<file path="config.mk">
export PLATFORM = asap7
export DESIGN_NAME = instr_fetch_seq
export DESIGN_NICKNAME = d
export VERILOG_FILES = /design/src/rtl/instr_pkg.sv /design/src/rtl/branch_cond_eval.sv /design/src/rtl/instr_fetch_seq.sv
export SDC_FILE = /design/constraint.sdc
export NUM_CORES = 1
export LEC_CHECK = 0
export BUFFER_PORTS_ARGS = -buffer_cell BUFx4_ASAP7_75t_R
export CAP_MARGIN = 20
export CORE_ASPECT_RATIO = 1.5
export CORE_UTILIZATION = 25
export CORNER = WC
export DETAILED_ROUTE_END_ITERATION = 8
export PLACE_DENSITY = 0.52
export SLEW_MARGIN = 25
export SYNTH_ARGS = -nofsm -noshare
export SYNTH_HDL_FRONTEND = slang
export SYNTH_HIERARCHICAL = 1
export SYNTH_MINIMUM_KEEP_SIZE = 0
export SYNTH_SLANG_ARGS = --single-unit
</file>
<file path="constraint.sdc">
# times in ps, capacitances in fF
create_clock -name clk -period 1250 [get_ports clk]
set_input_delay 375 -clock clk [delete_from_list [all_inputs] [get_ports clk]]
set_output_delay 375 -clock clk [all_outputs]
set_load 10 [all_outputs]
</file>
<file path="src/rtl/instr_pkg.sv">
// Shared definitions for the instruction fetch/sequencing stage: opcodes, IR field
// positions, condition-flag indices and FSM state encodings.
package instr_pkg;

  // Opcodes (0-11 are datapath ops, 22-31 reserved)
  localparam logic [4:0] OP_DATA_MAX = 5'd11;
  localparam logic [4:0] OP_JUMP     = 5'd12;
  localparam logic [4:0] OP_JCARRY   = 5'd13;
  localparam logic [4:0] OP_JNOCARRY = 5'd14;
  localparam logic [4:0] OP_JSIGN    = 5'd15;
  localparam logic [4:0] OP_JNOSIGN  = 5'd16;
  localparam logic [4:0] OP_JZERO    = 5'd17;
  localparam logic [4:0] OP_JNOZERO  = 5'd18;
  localparam logic [4:0] OP_JOVF     = 5'd19;
  localparam logic [4:0] OP_JNOOVF   = 5'd20;
  localparam logic [4:0] OP_HALT     = 5'd21;

  // IR field bit positions
  localparam int unsigned OPER_HI     = 31;
  localparam int unsigned OPER_LO     = 27;
  localparam int unsigned RDST_HI     = 26;
  localparam int unsigned RDST_LO     = 22;
  localparam int unsigned RSRC1_HI    = 21;
  localparam int unsigned RSRC1_LO    = 17;
  localparam int unsigned IMM_MODE    = 16;
  localparam int unsigned RSRC2_HI    = 15;
  localparam int unsigned RSRC2_LO    = 11;
  localparam int unsigned IMM_HI      = 15;
  localparam int unsigned IMM_LO      = 0;

  // Bit positions within flags_in = {sign, zero, overflow, carry}
  localparam int unsigned SIGN  = 3;
  localparam int unsigned ZERO  = 2;
  localparam int unsigned OVF   = 1;
  localparam int unsigned CARRY = 0;

  // FSM states
  localparam logic [2:0] IDLE   = 3'd0;
  localparam logic [2:0] FETCH  = 3'd1;
  localparam logic [2:0] LOAD   = 3'd2;
  localparam logic [2:0] DECODE = 3'd3;
  localparam logic [2:0] ISSUE  = 3'd4;
  localparam logic [2:0] HALT   = 3'd5;

  function automatic logic is_data_op(input logic [4:0] op);
    return op <= OP_DATA_MAX;
  endfunction

endpackage

</file>
<file path="src/rtl/branch_cond_eval.sv">
// Combinational jump classifier: flags which opcodes are jumps and whether the
// condition is satisfied by the current execute flags.
module branch_cond_eval
  import instr_pkg::*;
(
  input  logic [4:0] oper_type,
  input  logic [3:0] flags_in,
  output logic       is_jump,
  output logic       taken
);

  always_comb begin
    is_jump = 1'b1;
    taken   = 1'b0;
    case (oper_type)
      OP_JUMP:     taken = 1'b1;
      OP_JCARRY:   taken = flags_in[CARRY];
      OP_JNOCARRY: taken = ~flags_in[CARRY];
      OP_JSIGN:    taken = flags_in[SIGN];
      OP_JNOSIGN:  taken = ~flags_in[SIGN];
      OP_JZERO:    taken = flags_in[ZERO];
      OP_JNOZERO:  taken = ~flags_in[ZERO];
      OP_JOVF:     taken = flags_in[OVF];
      OP_JNOOVF:   taken = ~flags_in[OVF];
      default:     is_jump = 1'b0;
    endcase
  end

endmodule

</file>
<file path="src/rtl/instr_fetch_seq.sv">
// Instruction fetch/sequencing stage: PC, IR, jump/halt resolution and issue handshake.
// Optional retired-instruction counter enabled by defining INSTR_FETCH_PERF_CNT_EN.
module instr_fetch_seq
  import instr_pkg::*;
#(
  parameter int unsigned ADDR_W  = 8,
  parameter int unsigned INSTR_W = 32
) (
  input  logic               clk,
  input  logic               sys_rst,
  input  logic               start,
  output logic [ADDR_W-1:0]  imem_addr,
  output logic               imem_rd_en,
  input  logic [INSTR_W-1:0] imem_rdata,
  output logic [INSTR_W-1:0] ir_out,
  output logic               ir_valid,
  input  logic               ex_done,
  input  logic [3:0]         flags_in,
  output logic [ADDR_W-1:0]  pc_out,
`ifdef INSTR_FETCH_PERF_CNT_EN
  output logic [31:0]        retired_cnt,
`endif
  output logic               halted
);

  logic [2:0]         state_q, state_d;
  logic [ADDR_W-1:0]  pc_q, pc_d;
  logic [INSTR_W-1:0] ir_q, ir_d;
  logic [ADDR_W-1:0]  pc_inc;
  logic [4:0]         oper_type;
  logic               is_jump;
  logic               taken;

  assign oper_type = ir_q[OPER_HI:OPER_LO];
  assign pc_inc    = pc_q + ADDR_W'(1);

  branch_cond_eval u_branch_cond_eval (
    .oper_type (oper_type),
    .flags_in  (flags_in),
    .is_jump   (is_jump),
    .taken     (taken)
  );

  always_comb begin
    state_d = state_q;
    pc_d    = pc_q;
    ir_d    = ir_q;
    case (state_q)
      IDLE: begin
        if (start) begin
          state_d = FETCH;
          pc_d    = '0;
        end
      end
      FETCH: state_d = LOAD;
      LOAD: begin
        ir_d    = imem_rdata;
        state_d = DECODE;
      end
      DECODE: begin
        if (oper_type == OP_HALT) begin
          state_d = HALT;
        end else if (is_jump) begin
          // Only the low ADDR_W bits of imm form the target
          pc_d    = taken ? ir_q[IMM_LO +: ADDR_W] : pc_inc;
          state_d = FETCH;
        end else if (is_data_op(oper_type)) begin
          state_d = ISSUE;
        end else begin
          pc_d    = pc_inc;
          state_d = FETCH;
        end
      end
      ISSUE: begin
        if (ex_done) begin
          pc_d    = pc_inc;
          state_d = FETCH;
        end
      end
      HALT: begin
        if (start) begin
          pc_d    = '0;
          state_d = FETCH;
        end
      end
      default: state_d = IDLE;
    endcase
  end

  always_ff @(posedge clk) begin
    if (sys_rst) begin
      state_q <= IDLE;
      pc_q    <= '0;
      ir_q    <= '0;
    end else begin
      state_q <= state_d;
      pc_q    <= pc_d;
      ir_q    <= ir_d;
    end
  end

`ifdef INSTR_FETCH_PERF_CNT_EN
  logic [31:0] cnt_q, cnt_d;
  logic        retire_evt;
  logic        restart;

  assign retire_evt = ((state_q == ISSUE) && ex_done) || ((state_q == DECODE) && is_jump);
  assign restart    = (state_q == HALT) && start;

  always_comb begin
    cnt_d = cnt_q;
    if (restart) begin
      cnt_d = '0;
    end else if (retire_evt && (cnt_q != 32'hFFFF_FFFF)) begin
      cnt_d = cnt_q + 32'd1;
    end
  end

  always_ff @(posedge clk) begin
    if (sys_rst) begin
      cnt_q <= '0;
    end else begin
      cnt_q <= cnt_d;
    end
  end

  assign retired_cnt = cnt_q;
`endif

  assign imem_addr  = pc_q;
  assign imem_rd_en = (state_q == FETCH);
  assign ir_out     = ir_q;
  assign ir_valid   = (state_q == ISSUE);
  assign pc_out     = pc_q;
  assign halted     = (state_q == HALT);

endmodule

</file>
==> flow_summary.ini, run 1 <==
[status]
outcome = finished clean

[synthesis]
syn-mean-instance-area_sq_um = 0.114
synth_cells = 312
synth_seq_cells = 43
synth-seq-area-share = 0.352
synthesis.area_sq_um = 35.6
synth_warnings = 33
syn-num-nets = 352
synth_cell_types = 28

[placement]
routabilityCongestion = 0.530
place_inst = 445
dpl.hpwl_um = 585
port_buffers = 90

[pwr]
pwr-share-comb = 0.478
seqPwrFrac = 0.382
p_switching_uw = 49.3
internal_power_uw = 70.4
power_density_nw_per_um2 = 2760
clock_power_share = 0.140
switching_share = 0.410
power_leakage_uw = 0.639
peakVddDrop_uv = 633

[worst_setup_path]
r2r_end = imem_addr[0]
criticalPathCategory = flip-flop to output port
worstReg2RegStart = ir_out[30]
r2r_cells = 9
crit_fanout = 9
startpoint_type = flip-flop
rrSetupSlack_ps = 694
cp.required_ps = 875
arrival_ps = 380
crit_path_end_kind = output port

[floorplanning]
start_util = 0.257
chipHeight_um = 16.6
io_pins = 91
dieArea_sq_um = 195
die_x_um = 11.7
core_sq_um = 138
std_cell_rows = 53

[finish]
seq_area_sq_um = 12.5
layout-drive-gt1-share = 0.439
fillCellCount = 705
layout.nets = 386
num_antenna_cells = 0
multi_input_area_sq_um = 15.4
area_growth_pct = 22.2
final_cells = 452

[timing]
fin_worst_skew_ps = 4.36
finalMaxSlewViolations = 0
finalCriticalPeriod_ps = 755
finalSetupViolations = 0
worstMarginPinSlew_ps = 189
post-route-period-util = 0.604
hold_ws_ps = 118
hold_viol_final = 0
max_freq_mhz = 1330
relSlewSlack = 0.408
rsz0062_at_grt = false
fin_setup_tns_ps = 0

[drt]
wl_m2_um = 283
routed_wl_um = 778
route.m3.wl_um = 370
drt_iter0_markers = 55
via_per_inst = 5.80
m4_length_um = 73
wl_per_cell_um = 1.72
drc = 0
vias = 2621
drt.antenna.violating_nets = 0
drtPass1Iterations = 4

[global_routing]
grt_usage = 0.0488
grt_pass1_vias = 2611
grt_max_degree = 65
overflow = 0
grt_pass1_wl_um = 1220

[clocking]
clk_pin_slew_ps = 38
clkLatencyLatePin_ps = 81
hold_buffers = 0
cts_setup_buffers = 0
cts-buffers-inserted = 5
cts.sinks = 43
cts_resized = 0
cts_tree = done
h-tree-depth = 2
cts.path.max_buffers = 2
root_buffer = BUFx4

[run]
maxCapViolations = 0

[hold_path]
hp-class = flip-flop to flip-flop
min_to = imem_addr[7]
hold_path_depth = 2
holdCritStartpoint = imem_addr[7]
worst max path at each step:
stage | from | endpoint | slack, ps
after floorplan | flags_in[1] | imem_addr[0] | 515
after global placement | flags_in[1] | imem_addr[0] | 482
after detailed placement | flags_in[1] | imem_addr[0] | 479
after CTS | state_q[0] | halted | 492
after global routing | state_q[0] | halted | 479
final | state_q[0] | imem_rd_en | 495
metrics by stage:
stage	instance area [sq um]	worst slack (ps)	total power, uW	util
floorplan	35.6	515	97.1	-
global placement	42.9	482	105	0.310
detailed placement	42.9	479	105	0.310
CTS	43.5	492	122	0.315
global route	43.5	479	125	0.315
finish	43.5	495	120	0.315
registers in the layout (all words and copies together), names as in the netlist:
register	count
state_q	3
ir_out	32
imem_addr	8
power groups by stage:
stage	clock (uW)	combinational, uW	sequential, uW
4_1_cts	17.7	57.9	45.9
3_3_place_gp	0	57.5	47.3
3_5_place_dp	0	57.7	47.3
5_1_grt	18.6	59.9	46.3
6_report	16.8	57.5	46.0
2_1_floorplan	0	51.3	45.8
metal layers:
metal / up-vias / share of wire / GRT usage
M2: 1354 / 0.36 / 0.0935
M7: - / 0 / 0
M5: 0 / 0.064 / 0.0244
M3: 150 / 0.48 / 0.0971
M6: 0 / 0 / 0
M4: 52 / 0.094 / 0.0241
M1: 1065 / - / -
worst max-delay path, cell delays in order, from the launching register on:
cell and delay (ps):
DFFHQNx1 123, INVx1 70, AND3x1 51, BUFx4 53
layout make-up:
cell class / instances / area share
Timing Repair Buffer: 91 / 0.214
Sequential cell: 43 / 0.288
Clock buffer: 6 / 0.0134
Multi-Input combinational cell: 149 / 0.354
Inverter: 56 / 0.0583
Clock inverter: 1 / 0.00168
Tap cell: 106 / 0.0710
cell usage after synthesis:
cell type	instances	share of area
INVx2	3	0.0049
XOR2x2	1	0.0045
BUFx6f	3	0.012
AND2x2	4	0.0098
OR2x2	2	0.0049
INVx1	52	0.064
OR5x1	1	0.0033
AO22x1	7	0.026
AO221x1	2	0.0082
AO21x1	5	0.012
AO21x2	1	0.0029
INVx3	1	0.0020
BUFx4f	5	0.016
OR3x1	4	0.0098
AOI211x1	1	0.0049
AND5x1	2	0.0066
AO32x1	14	0.046
NOR2x1	11	0.027
OA21x2	4	0.011
BUFx2	53	0.11
BUFx3	3	0.0074
OR4x1	3	0.0086
DFFHQNx1	43	0.35
OAI21x1	2	0.0066
AND3x1	10	0.025
NAND2x1	36	0.088
AND4x1	2	0.0057
OA211x2	37	0.12
cells in the final DEF (no fill, tap or decap), drive strengths merged:
cell    synthesis  final
NOR2           11     11
DFFHQN         43     43
AO21            6      6
AO32           14     14
OR5             1      1
AND2            4      4
OR3             4      4
OA21            4      4
INV            56     57
OR2             2      2
OA211          37     37
OAI21           2      2
NAND2          36     36
AO221           2      2
AND4            2      2
AOI211          1      1
AND5            2      2
OR4             3      3
XOR2            1      1
BUF            64     97
AO22            7      7
AND3           10     10
logic make-up after synthesis:
family,share of synthesized area
buffers and inverters,0.215
and+or+nand+nor,0.189
AOI/OAI and AO/OA,0.239
DFF,0.352
xor gates and xnor gates,0.00450
Power figures use the tool's default switching activity.
==> run 2, diff against run 1 <==
--- a/config.mk
+++ b/config.mk
@@ -5,13 +5,14 @@
 export SDC_FILE = /design/constraint.sdc
 export NUM_CORES = 1
 export LEC_CHECK = 0
+export ABC_AREA = 1
 export BUFFER_PORTS_ARGS = -buffer_cell BUFx4_ASAP7_75t_R
 export CAP_MARGIN = 20
 export CORE_ASPECT_RATIO = 1.5
 export CORE_UTILIZATION = 25
 export CORNER = WC
 export DETAILED_ROUTE_END_ITERATION = 8
-export PLACE_DENSITY = 0.52
+export PLACE_DENSITY = 0.51
 export SLEW_MARGIN = 25
 export SYNTH_ARGS = -nofsm -noshare
 export SYNTH_HDL_FRONTEND = slang
==> constraint.sdc (replaced) <==
# times in ps, capacitances in fF
create_clock -name clk -period 708 [get_ports clk]
set_input_delay 212.4 -clock clk [delete_from_list [all_inputs] [get_ports clk]]
set_output_delay 212.4 -clock clk [all_outputs]
set_load 10 [all_outputs]
==> flow_summary.ini, run 2 <==
[drt]
drc = 0
routed_wl_um = 901
wl_m2_um = 334
route.m3.wl_um = 455
drt_iter0_markers = 65
vias = 2827
drtPass1Iterations = 3
drt.antenna.violating_nets = 0
via_per_inst = 5.79
m4_length_um = 60
wl_per_cell_um = 1.85

[pwr]
clock_power_share = 0.092
power_leakage_uw = 0.674
power_density_nw_per_um2 = 6860
p_switching_uw = 163
internal_power_uw = 166
switching_share = 0.495
peakVddDrop_uv = 2440
pwr-share-comb = 0.616
seqPwrFrac = 0.292

[global_routing]
overflow = 0
grt_max_degree = 33
grt_pass1_wl_um = 1440
grt_pass1_vias = 2883
grt_usage = 0.0532

[timing]
fin_setup_tns_ps = 0
finalSetupViolations = 0
worstMarginPinSlew_ps = 182
relSlewSlack = 0.432
max_freq_mhz = 1660
rsz0062_at_grt = false
finalCriticalPeriod_ps = 601
hold_ws_ps = 114
hold_viol_final = 0
finalMaxSlewViolations = 0
fin_worst_skew_ps = 2.97
post-route-period-util = 0.849

[synthesis]
synth_cells = 335
synth.top_cells.by_count = 52 x BUFx2, 52 x INVx1, 43 x DFFHQNx1
synth-seq-area-share = 0.318
synth_cell_types = 27
syn-num-nets = 375
synth_area_leaders = DFFHQNx1 32%, BUFx2 9.6%, OA211x2 9.5%, OR4x1 8.3%, INVx1 5.8%
synth_area_leader_cell = DFFHQNx1
synthFlopType = DFFHQNx1
yosysTopAreaCellShare = 0.318
synth_seq_cells = 43
syn-mean-instance-area_sq_um = 0.118
synthesis.area_sq_um = 39.4
synth_warnings = 33
synthArstFlopShare = 0

[finish]
layout-drive-gt1-share = 0.428
area_growth_pct = 21.8
fillCellCount = 749
num_antenna_cells = 0
seq_area_sq_um = 12.6
multi_input_area_sq_um = 19.3
layout.nets = 416
largest_reg_flops = 32
layout_common_cells = 95 x BUFx4, 52 x INVx1, 42 x DFFHQNx1
final_common_cell = BUFx4

[floorplanning]
chipHeight_um = 17.4
core_sq_um = 154
dieArea_sq_um = 213
std_cell_rows = 56
die_x_um = 12.3
start_util = 0.255
io_pins = 91

[hold_path]
hp-class = flip-flop to flip-flop
hold_path_depth = 2

[clocking]
cts_tree = done
clk_pin_slew_ps = 39
cts-buffers-inserted = 5
h-tree-depth = 2
clkLatencyLatePin_ps = 82
cts.path.max_buffers = 2
root_buffer = BUFx4
hold_buffers = 0
cts_resized = 0
cts.sinks = 43
cts_setup_buffers = 0

[placement]
port_buffers = 90
routabilityCongestion = 0.528
dpl.hpwl_um = 681

[worst_setup_path]
criticalPathCategory = flip-flop to output port
crit_path_end_kind = output port
startpoint_type = flip-flop
r2r_cells = 8
arrival_ps = 388
cp.required_ps = 496
crit_fanout = 12

[status]
outcome = finished clean

[run]
maxCapViolations = 0
-- run 2: cell types whose count changed after synthesis, moves of 7 or more --
cell and change:
OR4x1 +29, AO32x1 -14, OAI21x1 +14, NAND2x1 -12, AOI21x1 +10, AO22x1 -7, NAND3x1 +7
-- run 2: stage by stage --
stage               setup slack [ps]  total power, uW   util  std cells  area (sq um)
floorplan                        150              279      -        335          39.4
global placement                 126              303  0.307        481          47.3
detailed placement               119              303  0.307        481          47.3
CTS                              103              332  0.311        488          48.0
global route                    89.3              342  0.311        488          48.0
finish                           107              329  0.311        488          48.0
-- run 2: layout make-up --
cell class,count,share of cell area
multi-input cells,173,0.402
flip-flops and latches,43,0.262
repair buffers,95,0.199
well taps,112,0.0681
inverters,58,0.0556
clock buffers,6,0.0122
clock inverters,1,0.00152
-- run 2: metal layers --
| layer | vias to the layer above | GRT usage | part of all wire |
|---|---|---|---|
| M7 | - | 0 | 0 |
| M6 | 0 | 0 | 0 |
| M5 | 0 | 0.0227 | 0.057 |
| M4 | 56 | 0.0190 | 0.067 |
| M3 | 125 | 0.110 | 0.50 |
| M2 | 1500 | 0.106 | 0.37 |
| M1 | 1146 | - | - |
-- run 2: final timing paths --
check,start,end,slack [ps]
max,state_q[2],halted,107
min,ir_out[22],ir_out[22],114
max reg2reg,state_q[0],imem_addr[6],169
min reg2reg,ir_out[22],ir_out[22],114
-- run 2: cell families (layout without fill, tap and decap cells) --
family,count (synthesis),count (layout),share of synthesized area
compound gates,66,66,0.190
xor+xnor,4,4,0.0163
buf+inv,119,160,0.193
flops,43,43,0.318
simple gates,103,103,0.283
-- run 2: power by group through the flow --
stage / logic, uW / clock network (uW) / registers, uW
after CTS: 205 / 31.0 / 96.2
final: 203 / 30.2 / 96.1
after global placement: 204 / 0 / 98.9
after floorplan: 182 / 0 / 96.5
after detailed placement: 204 / 0 / 98.9
after global routing: 212 / 32.7 / 97.2
-- run 2: worst max-delay path: stages (launching register included) --
cell and delay [ps]:
DFFHQNx1 149, INVx5 53, AND3x1 49, BUFx4 53
==> run 3, diff against run 2 <==
==> constraint.sdc (replaced) <==
# times in ps, capacitances in fF
create_clock -name clk -period 610 [get_ports clk]
set_input_delay 183 -clock clk [delete_from_list [all_inputs] [get_ports clk]]
set_output_delay 183 -clock clk [all_outputs]
set_load 10 [all_outputs]
==> flow_summary.ini, run 3 (same netlist as run 2, synthesis figures left out) <==
[timing]
post-route-period-util = 0.958
fin_worst_skew_ps = 3.80
max_freq_mhz = 1710
relSlewSlack = 0.433
hold_viol_final = 0
rsz0062_at_grt = false
finalMaxSlewViolations = 0
fin_setup_tns_ps = 0
finalSetupViolations = 0
worstMarginPinSlew_ps = 181
finalCriticalPeriod_ps = 585

[drt]
routed_wl_um = 904
drtPass1Iterations = 4
wl_m2_um = 338
route.m3.wl_um = 456
via_per_inst = 5.82
drc = 0
m4_length_um = 65
vias = 2852
wl_per_cell_um = 1.84
drt.antenna.violating_nets = 0
drt_iter0_markers = 69

[placement]
dpl_cell_area_sq_um = 47.5
dpl.hpwl_um = 695
place_inst = 483
routabilityCongestion = 0.526
port_buffers = 90

[finish]
area_growth_pct = 22.2
layout-drive-gt1-share = 0.431
final_cells = 490
layout_common_cells = 95 x BUFx4, 52 x INVx1, 42 x DFFHQNx1
stdcell_area_sq_um = 48.1
multi_input_area_sq_um = 19.3
largest_reg_flops = 32
layout.nets = 418
fillCellCount = 785
seq_area_sq_um = 12.6
final_common_cell = BUFx4
num_antenna_cells = 0

[global_routing]
grt_usage = 0.0532
grt_pass1_vias = 2842
overflow = 0
grt_pass1_wl_um = 1430
grt_max_degree = 25

[hold_path]
hp-class = flip-flop to flip-flop
holdCritStartpoint = imem_addr[7]
min_to = imem_addr[7]
hold_path_depth = 3

[clocking]
cts-buffers-inserted = 5
root_buffer = BUFx4
cts_resized = 0
clk_pin_slew_ps = 38
cts.path.max_buffers = 2
cts_tree = done
cts_setup_buffers = 0
clkLatencyLatePin_ps = 82
cts.sinks = 43
h-tree-depth = 2
hold_buffers = 0

[worst_setup_path]
startpoint_type = flip-flop
arrival_ps = 402
rrSetupSlack_ps = 96
criticalPathCategory = flip-flop to output port
crit_fanout = 16
r2r_end = imem_addr[5]
r2r_cells = 12
worstReg2RegStart = ir_out[27]
crit_path_end_kind = output port
cp.required_ps = 427

[pwr]
peakVddDrop_uv = 2510
power_leakage_uw = 0.678
internal_power_uw = 193
seqPwrFrac = 0.289
clock_power_share = 0.091
switching_share = 0.494
power_density_nw_per_um2 = 7950
pwr-share-comb = 0.620
p_switching_uw = 189

[floorplanning]
io_pins = 91
dieArea_sq_um = 213
chipHeight_um = 17.4
core_sq_um = 154
start_util = 0.255
std_cell_rows = 56
die_x_um = 12.3

[status]
outcome = finished clean

[run]
maxCapViolations = 0
[run 3: final cells by class]
class / instances / area share
multi-input cells: 173 / 0.400
flip-flops and latches: 43 / 0.261
repair buffers: 97 / 0.202
well taps: 112 / 0.0678
inverters: 58 / 0.0554
clock buffers: 6 / 0.0121
clock inverters: 1 / 0.00151
[run 3: layer usage]
| layer | GRT usage | vias up | part of all wire |
|---|---|---|---|
| M3 | 0.112 | 140 | 0.50 |
| M5 | 0.0206 | 0 | 0.048 |
| M2 | 0.105 | 1507 | 0.37 |
| M4 | 0.0196 | 55 | 0.072 |
| M6 | 0 | 0 | 0 |
| M1 | - | 1150 | - |
| M7 | 0 | - | 0 |
[run 3: worst max path at each step]
| stage | from | endpoint | slack, ps | cells after the start |
|---|---|---|---|---|
| after CTS | state_q[0] | imem_rd_en | 22 | 3 |
| after detailed placement | flags_in[1] | imem_addr[5] | 51 | 11 |
| after global placement | flags_in[1] | imem_addr[5] | 59 | 11 |
| after floorplan | ir_out[27] | imem_addr[5] | 52 | 13 |
| after global routing | state_q[0] | imem_rd_en | 9 | 3 |
| final | state_q[0] | imem_rd_en | 25 | 3 |
[run 3: power by group through the flow]
stage	logic [uW]	clock network [uW]	registers [uW]
final	237	34.7	111
after global routing	247	38.0	112
after CTS	240	36.1	111
after detailed placement	239	0	114
after global placement	239	0	114
after floorplan	212	0	112
[run 3: critical path, stage by stage, from the launching register on]
cell and delay (ps):
DFFHQNx1 122, INVx2 77, AND3x1 62, BUFx4 57
[run 3: through the flow]
step	power (uW)	setup slack, ps	util	hold slack (ps)
floorplan	323	52.1	-	130
global placement	353	58.7	0.308	113
detailed placement	353	51.2	0.308	114
CTS	387	22.3	0.312	114
global route	397	8.94	0.312	116
finish	383	25.3	0.312	113
